This design was run with a modified .lib file in place of the original IHP SG13G2 PDK's. Gate delays, capacitances and power were changed (see the excerpt below), so these are not the results of the original IHP SG13G2. The PDK's .lef, .gds and wire RC files are unchanged.

File: config.mk
export PLATFORM = ihp-sg13g2
export DESIGN_NAME = tc_ppa_gnt_sink
export DESIGN_NICKNAME = d
export VERILOG_FILES = /design/src/rtl/tc_ppa_gnt_sink.sv
export SDC_FILE = /design/constraint.sdc
export NUM_CORES = 1
export LEC_CHECK = 0
export BUFFER_PORTS_ARGS = -buffer_cell sg13g2_buf_2
export CAP_MARGIN = 0
export CELL_PAD_IN_SITES_DETAIL_PLACEMENT = 2
export CELL_PAD_IN_SITES_GLOBAL_PLACEMENT = 2
export CORE_ASPECT_RATIO = 1.1
export CORE_UTILIZATION = 33
export CTS_CLUSTER_DIAMETER = 100
export CTS_CLUSTER_SIZE = 4
export DETAILED_ROUTE_END_ITERATION = 6
export GPL_ROUTABILITY_DRIVEN = 1
export LIB_FILES = /design/modified/sg13g2_stdcell_typ_1p20V_25C.lib
export PLACE_DENSITY = 0.86
export SLEW_MARGIN = 20
export SYNTH_ARGS = -nofsm -noshare
export SYNTH_HDL_FRONTEND = slang
export SYNTH_SLANG_ARGS = --single-unit
File: constraint.sdc
create_clock -name clk -period 0.9 [get_ports clk]
set_clock_uncertainty 0.1 [all_clocks]
set_input_delay 0.18 -clock clk [delete_from_list [all_inputs] [get_ports clk]]
set_output_delay 0.18 -clock clk [all_outputs]
set_load 0.005 [all_outputs]
File: src/rtl/tc_ppa_gnt_sink.sv
// tc_ppa_gnt_sink: grant-side consumer for the N-way arbiter.
// Each accepted one-hot grant is turned into an {index, payload} entry in a
// small FIFO. The FIFO drains through a valid/ready stream toward the shared
// resource.
// Optional feature: define TC_PPA_GNT_SINK_ONEHOT_CHK_EN to enable the sticky
// multi-hot grant error (err_o) and its simulation assertion. When the macro
// is undefined, err_o is tied low.
module tc_ppa_gnt_sink #(
    parameter int WIDTH_REQ = 8,
    parameter int DATA_W    = 32,
    parameter int DEPTH     = 4,
    localparam int IDX_W    = $clog2(WIDTH_REQ),
    localparam int PTR_W    = $clog2(DEPTH),
    localparam int LVL_W    = PTR_W + 1
) (
    input  logic                        clk,
    input  logic                        reset_n,
    input  logic [WIDTH_REQ-1:0]        gnt_i,
    output logic                        gnt_rdy_o,
    input  logic [WIDTH_REQ*DATA_W-1:0] data_i,
    output logic                        m_valid_o,
    input  logic                        m_ready_i,
    output logic [IDX_W-1:0]            m_idx_o,
    output logic [DATA_W-1:0]           m_data_o,
    output logic [LVL_W-1:0]            level_o,
    output logic                        err_o
);

    typedef struct packed {
        logic [IDX_W-1:0]  idx;
        logic [DATA_W-1:0] data;
    } entry_t;

    entry_t            mem_q [DEPTH];
    entry_t            mem_d [DEPTH];
    logic [PTR_W-1:0]  wr_ptr_q, wr_ptr_d;
    logic [PTR_W-1:0]  rd_ptr_q, rd_ptr_d;
    logic [LVL_W-1:0]  level_q, level_d;

    logic [WIDTH_REQ-1:0] gnt_low;
    entry_t               push_ent;
    logic                 push;
    logic                 pop;

    // Ready and valid come only from the registered level, never from inputs.
    assign gnt_rdy_o = (level_q != LVL_W'(DEPTH));
    assign m_valid_o = (level_q != '0);
    assign level_o   = level_q;
    assign m_idx_o   = mem_q[rd_ptr_q].idx;
    assign m_data_o  = mem_q[rd_ptr_q].data;

    assign push = gnt_rdy_o & (|gnt_i);
    assign pop  = m_valid_o & m_ready_i;

    // Isolate the lowest set grant bit. A multi-hot grant still yields one winner.
    always_comb begin
        gnt_low = gnt_i & (~gnt_i + WIDTH_REQ'(1));
    end

    // Encode the isolated bit into an index and mux in its payload slice.
    always_comb begin
        push_ent = '0;
        for (int k = 0; k < WIDTH_REQ; k++) begin
            if (gnt_low[k]) begin
                push_ent.idx  = push_ent.idx | IDX_W'(k);
                push_ent.data = push_ent.data | data_i[k*DATA_W +: DATA_W];
            end
        end
    end

    // Next-state for storage, pointers and occupancy.
    always_comb begin
        mem_d    = mem_q;
        wr_ptr_d = wr_ptr_q;
        rd_ptr_d = rd_ptr_q;
        level_d  = level_q;
        if (push) begin
            mem_d[wr_ptr_q] = push_ent;
            wr_ptr_d        = wr_ptr_q + PTR_W'(1);
        end
        if (pop) begin
            rd_ptr_d = rd_ptr_q + PTR_W'(1);
        end
        if (push && !pop) begin
            level_d = level_q + LVL_W'(1);
        end else if (pop && !push) begin
            level_d = level_q - LVL_W'(1);
        end
    end

    // FIFO state registers. Storage is cleared so the head reads zero out of reset.
    always_ff @(posedge clk or negedge reset_n) begin
        if (!reset_n) begin
            for (int i = 0; i < DEPTH; i++) begin
                mem_q[i] <= '0;
            end
            wr_ptr_q <= '0;
            rd_ptr_q <= '0;
            level_q  <= '0;
        end else begin
            mem_q    <= mem_d;
            wr_ptr_q <= wr_ptr_d;
            rd_ptr_q <= rd_ptr_d;
            level_q  <= level_d;
        end
    end

`ifdef TC_PPA_GNT_SINK_ONEHOT_CHK_EN
    logic multi_hot;
    logic err_q, err_d;

    assign multi_hot = |(gnt_i & (gnt_i - WIDTH_REQ'(1)));
    assign err_o     = err_q;

    // Sticky error: set on any accepted grant carrying more than one bit.
    always_comb begin
        err_d = err_q | (push & multi_hot);
    end

    // Error flag register, cleared only by reset.
    always_ff @(posedge clk or negedge reset_n) begin
        if (!reset_n) begin
            err_q <= 1'b0;
        end else begin
            err_q <= err_d;
        end
    end

    a_onehot_gnt : assert property (@(posedge clk) disable iff (!reset_n)
                                    !(push && multi_hot))
        else $warning("tc_ppa_gnt_sink: multi-hot grant accepted");
`else
    assign err_o = 1'b0;
`endif

endmodule

File: ihp-sg13g2_excerpts/config.mk
# Some lines of ihp-sg13g2/config.mk
# A value set with ?= is a default, which the design's own settings replace.
export DONT_USE_CELLS += \
sg13g2_lgcp_1 \
sg13g2_sighold \
sg13g2_slgcp_1 \
sg13g2_dfrbp_2
export CORE_MARGIN ?= 17.5
export PLACE_DENSITY ?= 0.65
export MIN_ROUTING_LAYER    ?= Metal2
export MAX_ROUTING_LAYER    ?= Metal5
File: ihp-sg13g2_excerpts/tech.lef
# Some lines of ihp-sg13g2/lef/sg13g2_tech.lef
LAYER Metal2
  TYPE ROUTING ;
  DIRECTION VERTICAL ;
  PITCH 0.48 ;
  WIDTH 0.20 ;
END Metal2
LAYER Metal3
  TYPE ROUTING ;
  DIRECTION HORIZONTAL ;
  PITCH 0.42 ;
  WIDTH 0.20 ;
END Metal3
LAYER Metal4
  TYPE ROUTING ;
  DIRECTION VERTICAL ;
  PITCH 0.48 ;
  WIDTH 0.20 ;
END Metal4
LAYER Metal5
  TYPE ROUTING ;
  DIRECTION HORIZONTAL ;
  PITCH 0.42 ;
  WIDTH 0.20 ;
END Metal5
# Some lines of ihp-sg13g2/lef/sg13g2_stdcell.lef
SITE CoreSite
  CLASS CORE ;
  SIZE 0.48 BY 3.78 ;
END CoreSite
File: ihp-sg13g2_excerpts/setRC.tcl
# Some lines of ihp-sg13g2/setRC.tcl
# Resistance in kohm and capacitance in pF, per um of wire. Final timing uses extracted values instead.
set_layer_rc -layer Metal2 -resistance 2.53519E-03 -capacitance 1.69121E-04
set_layer_rc -layer Metal3 -resistance 1.54329E-03 -capacitance 1.82832E-04
set_layer_rc -layer Metal4 -resistance 6.31424E-04 -capacitance 1.66454E-04
set_layer_rc -layer Metal5 -resistance 6.84051E-04 -capacitance 8.57431E-05
set_wire_rc -signal -resistance 2.07259E-03 -capacitance 1.73072E-04
set_wire_rc -clock -resistance 2.48603E-03 -capacitance 1.44812E-04
File: ihp-sg13g2_excerpts/modified/cells.lib
/* modified .lib: these are not the original PDK's values */
/* Excerpt of the modified library that the flow read. Cells: for some kinds of gate, the type with
   the most total area after synthesis of the first run. Some cells of the worst setup path after
   synthesis of the first run are included. Some of that path's arcs have their delay table, with
   only the index points near the path's slews and loads. The other tables are samples, cut to their
   first index points. Other cells, attributes and tables are omitted. */
/* /design/modified/sg13g2_stdcell_typ_1p20V_25C.lib (modified) */
library (sg13g2_stdcell_typ_1p20V_25C) {
  delay_model : table_lookup;
  capacitive_load_unit (1,pf);
  leakage_power_unit : "1pW";
  time_unit : "1ns";
  voltage_unit : "1V";
  nom_voltage : 1.2;
  power_lut_template (POWER_7x7ds1) {
    variable_1 : input_transition_time;
    variable_2 : total_output_net_capacitance;
  }
  lu_table_template (TIMING_DELAY_7x7ds1) {
    variable_1 : input_net_transition;
    variable_2 : total_output_net_capacitance;
  }
  power_lut_template (passive_POWER_7x1ds1) {
    variable_1 : input_transition_time;
  }
  cell (sg13g2_a22oi_1) {
    area : 10.8486;
    cell_leakage_power : 177.747;
    pin (Y) {
      direction : "output";
      function : "!((A1*A2)+(B1*B2))";
      timing () {
        related_pin : "A1";
        timing_sense : negative_unate;
        timing_type : combinational;
        cell_rise (TIMING_DELAY_7x7ds1) {
          index_1 ("0.0186, 0.0966, 0.174");
          index_2 ("0.001, 0.0234");
          values ( \
            "0.0378527, 0.129885", \
            "0.0574196, 0.153199", \
            "0.0690554, 0.172605" \
          );
        }
      }
    }
    pin (A1) {
      direction : "input";
      capacitance : 0.00425195;
    }
    pin (A2) {
      direction : "input";
      capacitance : 0.0042411;
    }
    pin (B1) {
      direction : "input";
      capacitance : 0.00416188;
    }
    pin (B2) {
      direction : "input";
      capacitance : 0.00413108;
    }
  }
  cell (sg13g2_and2_1) {
    area : 9.072;
    cell_leakage_power : 257.331;
    pin (X) {
      direction : "output";
      function : "(A*B)";
      timing () {
        related_pin : "A";
        timing_sense : positive_unate;
        timing_type : combinational;
        cell_rise (TIMING_DELAY_7x7ds1) {
          index_1 ("0.0186, 0.0966");
          index_2 ("0.001, 0.0234, 0.039");
          values ( \
            "0.0477342, 0.097259, 0.128725", \
            "0.0709108, 0.121136, 0.152548" \
          );
        }
      }
    }
    pin (A) {
      direction : "input";
      capacitance : 0.00294937;
    }
    pin (B) {
      direction : "input";
      capacitance : 0.0029419;
    }
  }
  cell (sg13g2_buf_2) {
    area : 9.072;
    cell_leakage_power : 250.532;
    pin (X) {
      direction : "output";
      function : "A";
    }
    pin (A) {
      direction : "input";
      capacitance : 0.00322169;
    }
  }
  cell (sg13g2_buf_4) {
    area : 14.5152;
    pin (X) {
      direction : "output";
      function : "A";
      timing () {
        related_pin : "A";
        timing_sense : positive_unate;
        timing_type : combinational;
        cell_fall (TIMING_DELAY_7x7ds1) {
          index_1 ("0.0186, 0.0966");
          index_2 ("0.001, 0.0936");
          values ( \
            "0.0324712, 0.0658559", \
            "0.0519195, 0.0858286" \
          );
        }
      }
    }
    pin (A) {
      direction : "input";
      capacitance : 0.00455364;
    }
  }
  cell (sg13g2_dfrbpq_1) {
    area : 48.9888;
    cell_leakage_power : 765.774;
    pin (Q) {
      direction : "output";
      function : "IQ";
      timing () {
        related_pin : "CLK";
        timing_sense : non_unate;
        timing_type : rising_edge;
        cell_rise (TIMING_DELAY_7x7ds1) {
          index_1 ("0.0186, 0.0966");
          index_2 ("0.001, 0.0234");
          values ( \
            "0.078156, 0.110778", \
            "0.0969415, 0.129851" \
          );
        }
      }
    }
    pin (CLK) {
      direction : "input";
      capacitance : 0.00279738;
      internal_power () {
        rise_power (passive_POWER_7x1ds1) {
          index_1 ("0.0186, 0.0966");
          values ( \
            "0.0111573, 0.0107671" \
          );
        }
      }
    }
    pin (D) {
      direction : "input";
      capacitance : 0.00143382;
    }
    pin (RESET_B) {
      direction : "input";
      capacitance : 0.00513753;
    }
    ff (IQ,IQN) {
      clear : "RESET_B'";
      clocked_on : "CLK";
      next_state : "D";
    }
  }
  cell (sg13g2_inv_1) {
    area : 5.4432;
    cell_leakage_power : 104.585;
    pin (Y) {
      direction : "output";
      function : "!(A)";
      timing () {
        related_pin : "A";
        timing_sense : negative_unate;
        timing_type : combinational;
        cell_rise (TIMING_DELAY_7x7ds1) {
          index_1 ("0.0186, 0.0966");
          index_2 ("0.001, 0.0234, 0.039");
          values ( \
            "0.0131614, 0.054334, 0.0820077", \
            "0.0254934, 0.0815226, 0.110299" \
          );
        }
      }
    }
    pin (A) {
      direction : "input";
      capacitance : 0.00289612;
    }
  }
  cell (sg13g2_mux4_1) {
    area : 38.1024;
    cell_leakage_power : 1036.89;
    pin (X) {
      direction : "output";
      function : "(A0*(!S0*!S1))+(A1*(S0*!S1))+(A2*(!S0*S1))+(A3*(S0*S1))";
      timing () {
        related_pin : "A0";
        timing_sense : positive_unate;
        timing_type : combinational;
        cell_rise (TIMING_DELAY_7x7ds1) {
          index_1 ("0.0186, 0.0966, 0.174");
          index_2 ("0.001, 0.0234, 0.039");
          values ( \
            "0.114119, 0.180255, 0.217578", \
            "0.14147, 0.207718, 0.245055", \
            "0.164342, 0.231377, 0.268732" \
          );
        }
      }
      internal_power () {
        related_pin : "S1";
        rise_power (POWER_7x7ds1) {
          index_1 ("0.0186, 0.0966");
          index_2 ("0.001, 0.0234, 0.039");
          values ( \
            "0.00825448, 0.00858659, 0.00863732", \
            "0.00858016, 0.00898242, 0.00900884" \
          );
        }
      }
    }
    pin (A0) {
      direction : "input";
      capacitance : 0.00319976;
    }
    pin (A1) {
      direction : "input";
      capacitance : 0.0031737;
    }
    pin (A2) {
      direction : "input";
      capacitance : 0.00319821;
    }
    pin (A3) {
      direction : "input";
      capacitance : 0.00326923;
    }
    pin (S0) {
      direction : "input";
      capacitance : 0.0094861;
    }
    pin (S1) {
      direction : "input";
      capacitance : 0.00577076;
    }
  }
  cell (sg13g2_nand2_1) {
    area : 7.2576;
    cell_leakage_power : 87.7452;
    pin (Y) {
      direction : "output";
      function : "!(A*B)";
    }
    pin (A) {
      direction : "input";
      capacitance : 0.00331882;
    }
    pin (B) {
      direction : "input";
      capacitance : 0.00342484;
    }
  }
  cell (sg13g2_nand2b_1) {
    area : 9.072;
    pin (Y) {
      direction : "output";
      function : "!(!A_N*B)";
      timing () {
        related_pin : "A_N";
        timing_sense : positive_unate;
        timing_type : combinational;
        cell_fall (TIMING_DELAY_7x7ds1) {
          index_1 ("0.0186, 0.0966");
          index_2 ("0.001, 0.0234");
          values ( \
            "0.0375902, 0.0952116", \
            "0.0569149, 0.114892" \
          );
        }
      }
    }
    pin (A_N) {
      direction : "input";
      capacitance : 0.00257851;
    }
    pin (B) {
      direction : "input";
      capacitance : 0.00347918;
    }
  }
  cell (sg13g2_nor3_2) {
    area : 16.3296;
    cell_leakage_power : 217.281;
    pin (Y) {
      direction : "output";
      function : "!(A+B+C)";
      timing () {
        related_pin : "C";
        timing_sense : negative_unate;
        timing_type : combinational;
        cell_fall (TIMING_DELAY_7x7ds1) {
          index_1 ("0.0186, 0.0966");
          index_2 ("0.001, 0.0468");
          values ( \
            "0.012492, 0.0427721", \
            "0.0247326, 0.0692328" \
          );
        }
      }
    }
    pin (A) {
      direction : "input";
      capacitance : 0.00863954;
    }
    pin (B) {
      direction : "input";
      capacitance : 0.0086277;
    }
    pin (C) {
      direction : "input";
      capacitance : 0.00835777;
    }
  }
  cell (sg13g2_o21ai_1) {
    area : 9.072;
    cell_leakage_power : 174.763;
    pin (Y) {
      direction : "output";
      function : "!((A1+A2)*B1)";
      timing () {
        related_pin : "A1";
        timing_sense : negative_unate;
        timing_type : combinational;
        cell_rise (TIMING_DELAY_7x7ds1) {
          index_1 ("0.0186, 0.0966");
          index_2 ("0.001, 0.0234");
          values ( \
            "0.0634994, 0.212446", \
            "0.0905809, 0.24323" \
          );
        }
      }
      internal_power () {
        related_pin : "B1";
        rise_power (POWER_7x7ds1) {
          index_1 ("0.0186, 0.0966, 0.174");
          index_2 ("0.001, 0.0234, 0.039");
          values ( \
            "0.00262373, 0.00341938, 0.00340757", \
            "0.00238613, 0.00305371, 0.00311408", \
            "0.00261584, 0.0028296, 0.00304085" \
          );
        }
      }
    }
    pin (A1) {
      direction : "input";
      capacitance : 0.00485503;
    }
    pin (A2) {
      direction : "input";
      capacitance : 0.00481046;
    }
    pin (B1) {
      direction : "input";
      capacitance : 0.00462187;
    }
  }
  cell (sg13g2_or4_1) {
    area : 14.5152;
    cell_leakage_power : 261.87;
    pin (X) {
      direction : "output";
      function : "(A+B+C+D)";
      timing () {
        related_pin : "B";
        timing_sense : positive_unate;
        timing_type : combinational;
        cell_fall (TIMING_DELAY_7x7ds1) {
          index_1 ("0.0186, 0.0966, 0.174");
          index_2 ("0.001, 0.0234");
          values ( \
            "0.165006, 0.244115", \
            "0.189144, 0.268396", \
            "0.207168, 0.286975" \
          );
        }
      }
    }
    pin (A) {
      direction : "input";
      capacitance : 0.00307954;
    }
    pin (B) {
      direction : "input";
      capacitance : 0.00297161;
    }
    pin (C) {
      direction : "input";
      capacitance : 0.00293262;
    }
    pin (D) {
      direction : "input";
      capacitance : 0.00283493;
    }
  }
  cell (sg13g2_tielo) {
    area : 7.2576;
    cell_leakage_power : 112.804;
    pin (L_LO) {
      direction : "output";
      function : "0";
    }
  }
  cell (sg13g2_xnor2_1) {
    area : 14.5152;
    cell_leakage_power : 364.214;
    pin (Y) {
      direction : "output";
      function : "!(A^B)";
      timing () {
        related_pin : "A";
        timing_sense : non_unate;
        timing_type : combinational;
        cell_rise (TIMING_DELAY_7x7ds1) {
          index_1 ("0.0186, 0.0966, 0.174");
          index_2 ("0.001, 0.0234");
          values ( \
            "0.0511323, 0.17523", \
            "0.0770215, 0.205468", \
            "0.0931044, 0.231585" \
          );
        }
      }
    }
    pin (A) {
      direction : "input";
      capacitance : 0.00646506;
    }
    pin (B) {
      direction : "input";
      capacitance : 0.00585156;
    }
  }
}
# results with the modified .lib
* Cells and area after synthesis of the first run, for the excerpt's cell types *
instances and area
  cell type         count  area (sq um)
  dfrbpq_1          147    7201.4
  o21ai_1           175    1587.6
  mux4_1            35     1333.6
  a22oi_1           98     1063.2
  nand2_1           146    1059.6
  nor3_2            30     489.9
  buf_2             34     308.4
  buf_4             13     188.7
  xnor2_1           5      72.6
  inv_1             8      43.5
  nand2b_1          3      27.2
  and2_1            2      18.1
  or4_1             1      14.5
  tielo             1      7.3
  other types (14)  199    1740.0
  total             897    15155.6

* Slew, load and delay along the worst setup path after synthesis of the first run *
OpenSTA, ideal clock, no wires.

start of the path
  path kind = in2reg
  arrival at the input port = 0.1800 ns

arcs
  cell type  pins    edges       input transition (ns)  fanout  load (pF)  cell delay (ns)
  buf_8      A->X    fall->fall  0.0000                 9       0.0365     0.0346
  or4_1      B->X    fall->fall  0.0148                 1       0.0044     0.1757
  buf_4      A->X    fall->fall  0.0422                 7       0.0298     0.0488
  nand2b_1   A_N->Y  fall->fall  0.0198                 1       0.0044     0.0465
  buf_4      A->X    fall->fall  0.0255                 6       0.0251     0.0429
  buf_4      A->X    fall->fall  0.0178                 10      0.0460     0.0485
  nor2_1     A->Y    fall->rise  0.0255                 1       0.0086     0.0506
  nor3_2     C->Y    rise->fall  0.0527                 4       0.0184     0.0317
  o21ai_1    A1->Y   fall->rise  0.0350                 1       0.0014     0.0720

end of the path
  arrival = 0.7314 ns
  data required time = 0.7369 ns
  setup slack = 0.0056 ns

# results with the modified .lib
==> results of run 1 <==
==> worst max-delay path, delay by kind of cell, from the launching register on <==
kind	cells	cell delay, ps
multiplexers	1	200
buffers and inverters	4	160
flip-flops	1	100
==> worst min-delay path by stage <==
stage / end / startpoint
global route: level_o[0] / reset_n
detailed placement: mem_q[94] / mem_q[94]
CTS: level_o[0] / reset_n
global placement: mem_q[87] / mem_q[87]
finish: level_o[0] / reset_n
floorplan: mem_q[100] / mem_q[100]
==> placed cells by master, fill, tap and decap left out, types with 5 or more instances in the layout <==
cell type | synthesis | layout
xnor2_1 | 5 | 5
a22oi_1 | 98 | 98
buf_8 | 1 | 90
nor2b_1 | 5 | 5
mux4_1 | 35 | 35
nor2_1 | 50 | 50
buf_1 | 40 | 98
buf_16 | 0 | 27
a21oi_1 | 33 | 32
buf_2 | 34 | 375
nor3_2 | 30 | 31
dfrbpq_1 | 147 | 144
nand4_1 | 5 | 5
buf_4 | 13 | 37
nand2_1 | 146 | 146
inv_1 | 8 | 21
nand3_1 | 34 | 34
o21ai_1 | 175 | 175
nor2_2 | 22 | 22
==> power by group through the flow <==
stage,clock (mW),sequential [mW],combinational (mW)
after floorplan,0,14.2,7.16
after CTS,7.82,14.9,14.5
after global placement,0,14.6,12.5
after detailed placement,0,14.8,13.1
final,7.88,15.0,14.7
after global routing,8.22,15.2,15.7
==> cells by family after synthesis <==
group,share of synthesized area (%)
xor+xnor,0.4789
other cells,0.04789
mux,8.919
flops,47.52
simple gates,17.56
compound gates,19.84
buf+inv,5.639
==> final cells by class <==
type | instances | area (um2) | area share (%)
flip-flops and latches | 147 | 7207 | 32.12
repair buffers | 578 | 6494 | 28.94
tie cells | 1 | 7.258 | 0.03234
multi-input cells | 653 | 7114 | 31.70
inverters | 8 | 43.55 | 0.1940
clock inverters | 13 | 70.76 | 0.3153
clock buffers | 49 | 1504 | 6.703
==> sequential cells by signal, summed over array words and instances, names as in the netlist <==
signal / count
wr_ptr_q: 2
mem_q: 140
rd_ptr_q: 2
level_o: 3
==> what timing repair did <==
item	4_1_cts	5_1_grt
pin swaps	0	5
setup buffers	8	6
gates resized for setup	14	12
setup endpoints to repair	35	61
==> metal layers <==
metal | vias to the layer above | wire (um)
Metal1 | 4513 | -
Metal2 | 4780 | 32350
Metal3 | 236 | 25800
Metal4 | 2 | 1793
Metal5 | - | 33
==> flow_summary_export.csv, run 1 <==
group,metric,value,unit
outcome,status,"finished, violations left",
outcome,violations,"max-fanout violations, negative setup slack",
critical_path,slowest_stage,"mux4_1",
power_and_ir_drop,power_frac_seq,39.8,%
sta,min_period_over_period,104.6,%
route,wire_per_inst,41.39,um
floorplanning,io_pins,308,
clock_tree,clkTransAtPathRegs,10,ps
sta,drv_fanout,1,
floorplanning,start_util,33.32,%
place,dp.cells,1375,
route,drtPass1Iterations,5,
global_routing,gr-total-overflow,0,
yosys,synth_cell_types,28,
clock_tree,cts_buffers,49,
power_and_ir_drop,power,37.60,mW
yosys,synthCells,897,
flow_run,cap_violations,0,
critical_path,startpoint,"rd_ptr_q[0]",
critical_path,r2r_end,"mem_q[42]",
yosys,synthTopCellsByArea,"dfrbpq_1 48%, o21ai_1 10%, mux4_1 8.8%",
layout,fin_nets,1705,
worst_hold_path,hold_class,"in2async",
power_and_ir_drop,p_sw,11.52,mW
floorplanning,core_area,0.04550,mm2
route,vias,9531,
floorplanning,tapCellCount,0,
sta,slew_headroom,93.29,%
global_routing,grtUsageTotal,12.39,%
yosys,avgSynthCellArea,16.90,um2
power_and_ir_drop,clockPowerShare,21.0,%
power_and_ir_drop,vdd_drop_max,30.71,mV
critical_path,crit_chain,"buf_8 > buf_1 > buf_8 > mux4_1 > buf_2",
sta,post-route-min-period,941.7,ps
critical_path,r2r-start,"level_o[1]",
global_routing,gr-usage-metal2,31.34,%
layout,final_cell_area,0.02244,mm2
global_routing,grt_pass1_vias,10500,
sta,hold_ws,37.65,ps
critical_path,start_kind,"register",
global_routing,grt_max_degree,17,
sta,setup_viol,31,
critical_path,worstSetupEndpointType,"primary output",
floorplanning,fp.dieArea,0.06218,mm2
clock_tree,clk_latency,190,ps
layout,stdcell_count,1449,
route,vias_per_cell,6.578,
critical_path,cpPeakStageDelay,200,ps
critical_path,critPathCapture,"m_idx_o[0]",
route,wl,59980,um
sta,setup_tns,-606.9,ps
place,placed_area,0.02044,mm2
place,numPortBuffers,306,
clock_tree,clockBufferDepth,3,
yosys,ys_ff_latch,147,
route,drc_errors,0,
critical_path,crit_fanout,3,
power_and_ir_drop,internal_power,26.08,mW
power_and_ir_drop,switching_share,30.63,%
yosys,synth_flop_cell,"dfrbpq_1",
sta,layout_setup_ws,-41.71,ps
global_routing,antenna_found_initial,0,
critical_path,critical_path_class,"reg2out",
yosys,syn-num-nets,1164,
route,drt_iter0_markers,636,
yosys,yosysWarnings,1,
critical_path,crit_top_cell,"buf_8",
sta,fmax,1062,MHz
clock_tree,cts_hold_buf,0,
layout,antenna_cells,0,
clock_tree,cts_tree,"built",
yosys,syn_area,0.01516,mm2
floorplanning,fp.dieH,259.8,um
global_routing,grt.metal4_usage,0.5375,%
place,routabilityCongestion,0.6230,
yosys,yosysTopAreaCell,"dfrbpq_1",
clock_tree,cts_root_buf,"buf_8",
floorplanning,rows,59,
global_routing,grt_pass1_wl,86390,um
layout,n_fill_cell,2863,
route,ant_nets,0,
global_routing,top_usage_layer,"Metal2",
power_and_ir_drop,p_per_area,1676,mW/mm2
sta,worst_slew_pin_slew,168.3,ps
sta,slew_viol_final,0,
yosys,synth_common_cells,"175 x o21ai_1, 147 x dfrbpq_1, 146 x nand2_1",
place,pre_cts_ws,-156.9,ps
clock_tree,cts-htree-levels,5,
sta,rsz0062_at_grt,"true",
global_routing,metal3_usage,19.00,%
layout,area_growth,48.03,%
yosys,synth_most_common_cell,"o21ai_1",
power_and_ir_drop,p_comb_share,39.2,%
power_and_ir_drop,cellLeakagePower,2951,nW
critical_path,timing.reg2reg.setup_slack,30,ps
critical_path,r2r_cells,8,
critical_path,crit_required,620,ps
yosys,ys_seq_area_share,47.52,%
yosys,synth_top_area_share,47.52,%
floorplanning,die_w,239.4,um
sta,hold_viol_final,0,
layout,layout-drive-gt1-share,40.51,%
clock_tree,clock-sinks,147,
critical_path,crit_arrival,660,ps
layout,final_util,49.32,%
place,post-dp-hpwl,43350,um
Power figures use the tool's default switching activity.
==> inputs of run 2 (changes only) <==
MAX_ROUTING_LAYER = Metal4   (was unset)
SKIP_CTS_REPAIR_TIMING = 1   (was unset)
# results with the modified .lib
==> flow_summary_export.csv, run 2 (synthesized netlist as in run 1, its figures left out) <==
group,metric,value,unit
floorplanning,fp.dieArea,0.06218,mm2
sta,fmax,1042,MHz
clock_tree,clkTransAtPathRegs,10,ps
sta,setup_tns,-1383,ps
route,ant_nets,0,
sta,worst_slew_pin_slew,183.0,ps
floorplanning,die_w,239.4,um
route,drtPass1Iterations,5,
clock_tree,cts_buffers,49,
global_routing,grt_pass1_wl,85520,um
route,drt_iter0_markers,705,
route,wire_per_inst,42.76,um
global_routing,grt_max_degree,17,
route,dr_wl_metal3,26510,um
clock_tree,cts-htree-levels,5,
route,vias,9667,
place,routabilityCongestion,0.7867,
critical_path,start_kind,"register",
critical_path,critical_path_class,"reg2out",
route,drc_errors,0,
layout,largest_reg_flops,140,
critical_path,crit_fanout,8,
floorplanning,fp.dieH,259.8,um
sta,setup_viol,37,
sta,drv_fanout,1,
place,pre_cts_ws,-156.9,ps
global_routing,grt_pass1_vias,10470,
global_routing,gr-total-overflow,0,
global_routing,antenna_found_initial,0,
layout,antenna_cells,0,
place,numPortBuffers,306,
layout,area_growth,47.76,%
sta,slew_headroom,92.70,%
sta,hold_viol_final,0,
place,post-dp-hpwl,43350,um
place,placed_area,0.02044,mm2
sta,post-route-min-period,959.8,ps
sta,min_period_over_period,106.6,%
clock_tree,cts_tree,"built",
outcome,violations,"max-fanout violations, negative setup slack",
layout,stdcell_count,1448,
critical_path,crit_arrival,680,ps
power_and_ir_drop,cellLeakagePower,2957,nW
critical_path,r2r_end,"mem_q[115]",
clock_tree,cts_root_buf,"buf_8",
sta,layout_setup_ws,-59.78,ps
sta,rsz0062_at_grt,"true",
critical_path,startpoint,"rd_ptr_q[0]",
route,wl_metal2,33100,um
layout,layout_commonest_cell,"buf_2",
floorplanning,start_util,33.32,%
route,highest_layer,"Metal4",
outcome,status,"finished, violations left",
layout,final_cell_mix,"377 x buf_2, 175 x o21ai_1, 145 x nand2_1, 145 x dfrbpq_1, 99 x buf_1",
floorplanning,core_area,0.04550,mm2
critical_path,crit_required,620,ps
floorplanning,tapCellCount,0,
power_and_ir_drop,p_per_area,1687,mW/mm2
global_routing,grtUsageTotal,16.83,%
route,vias_per_cell,6.676,
layout,final_util,49.23,%
place,dp.cells,1375,
flow_run,cap_violations,0,
critical_path,r2r-start,"level_o[0]",
layout,final_cell_area,0.02240,mm2
critical_path,timing.reg2reg.setup_slack,50,ps
floorplanning,rows,59,
clock_tree,clock-sinks,147,
layout,fin_nets,1704,
floorplanning,io_pins,308,
clock_tree,clk_latency,190,ps
power_and_ir_drop,vdd_drop_max,38.81,mV
critical_path,r2r_cells,8,
critical_path,critPathCapture,"m_data_o[22]",
clock_tree,clockBufferDepth,3,
layout,largest-register,"mem_q",
worst_hold_path,hold_class,"in2async",
route,wl_metal4,2313,um
critical_path,worstSetupEndpointType,"primary output",
sta,slew_viol_final,0,
route,wl,61920,um
layout,layout-drive-gt1-share,40.33,%
run 2: metrics by stage:
step                power, mW  hold WS (ps)
detailed placement      27.95         56.16
finish                  37.80         40.22
floorplan               21.40         48.42
global placement        27.16         52.72
CTS                     36.57         25.01
global route            39.23         37.03
run 2: worst min path at each step:
stage                            end  slack, ps  cells past startpoint
after floorplan           mem_q[100]         50                      2
after global placement     mem_q[87]         50                      2
after detailed placement   mem_q[94]         60                      2
after CTS                 level_o[0]         30                      1
after global routing      level_o[0]         40                      1
final                     level_o[0]         40                      1
run 2: cell type report:
cell class,instances,area [um2]
Fill cell,2859,23100
Sequential cell,147,7205
Multi-Input combinational cell,653,7112
Timing Repair Buffer,577,6456
Clock buffer,49,1504
Clock inverter,13,70.76
Inverter,8,43.55
Tie cell,1,7.258
run 2: per-layer routing:
metal | up-vias | GRT usage [%]
Metal1 | 4502 | -
Metal2 | 4909 | 30.58
Metal3 | 256 | 18.87
Metal4 | 0 | 0.4607
Metal5 | - | -
run 2: power by group:
group	internal, mW	switching, mW	total, mW
Clock	5.10	2.82	7.92
Sequential	13.5	1.63	15.1
Combinational	7.45	7.33	14.8
run 2: critical path, stage by stage (launching register included):
cell,delay (ps)
dfrbpq_2,140
buf_16,60
buf_8,30
mux4_1,200
buf_2,50
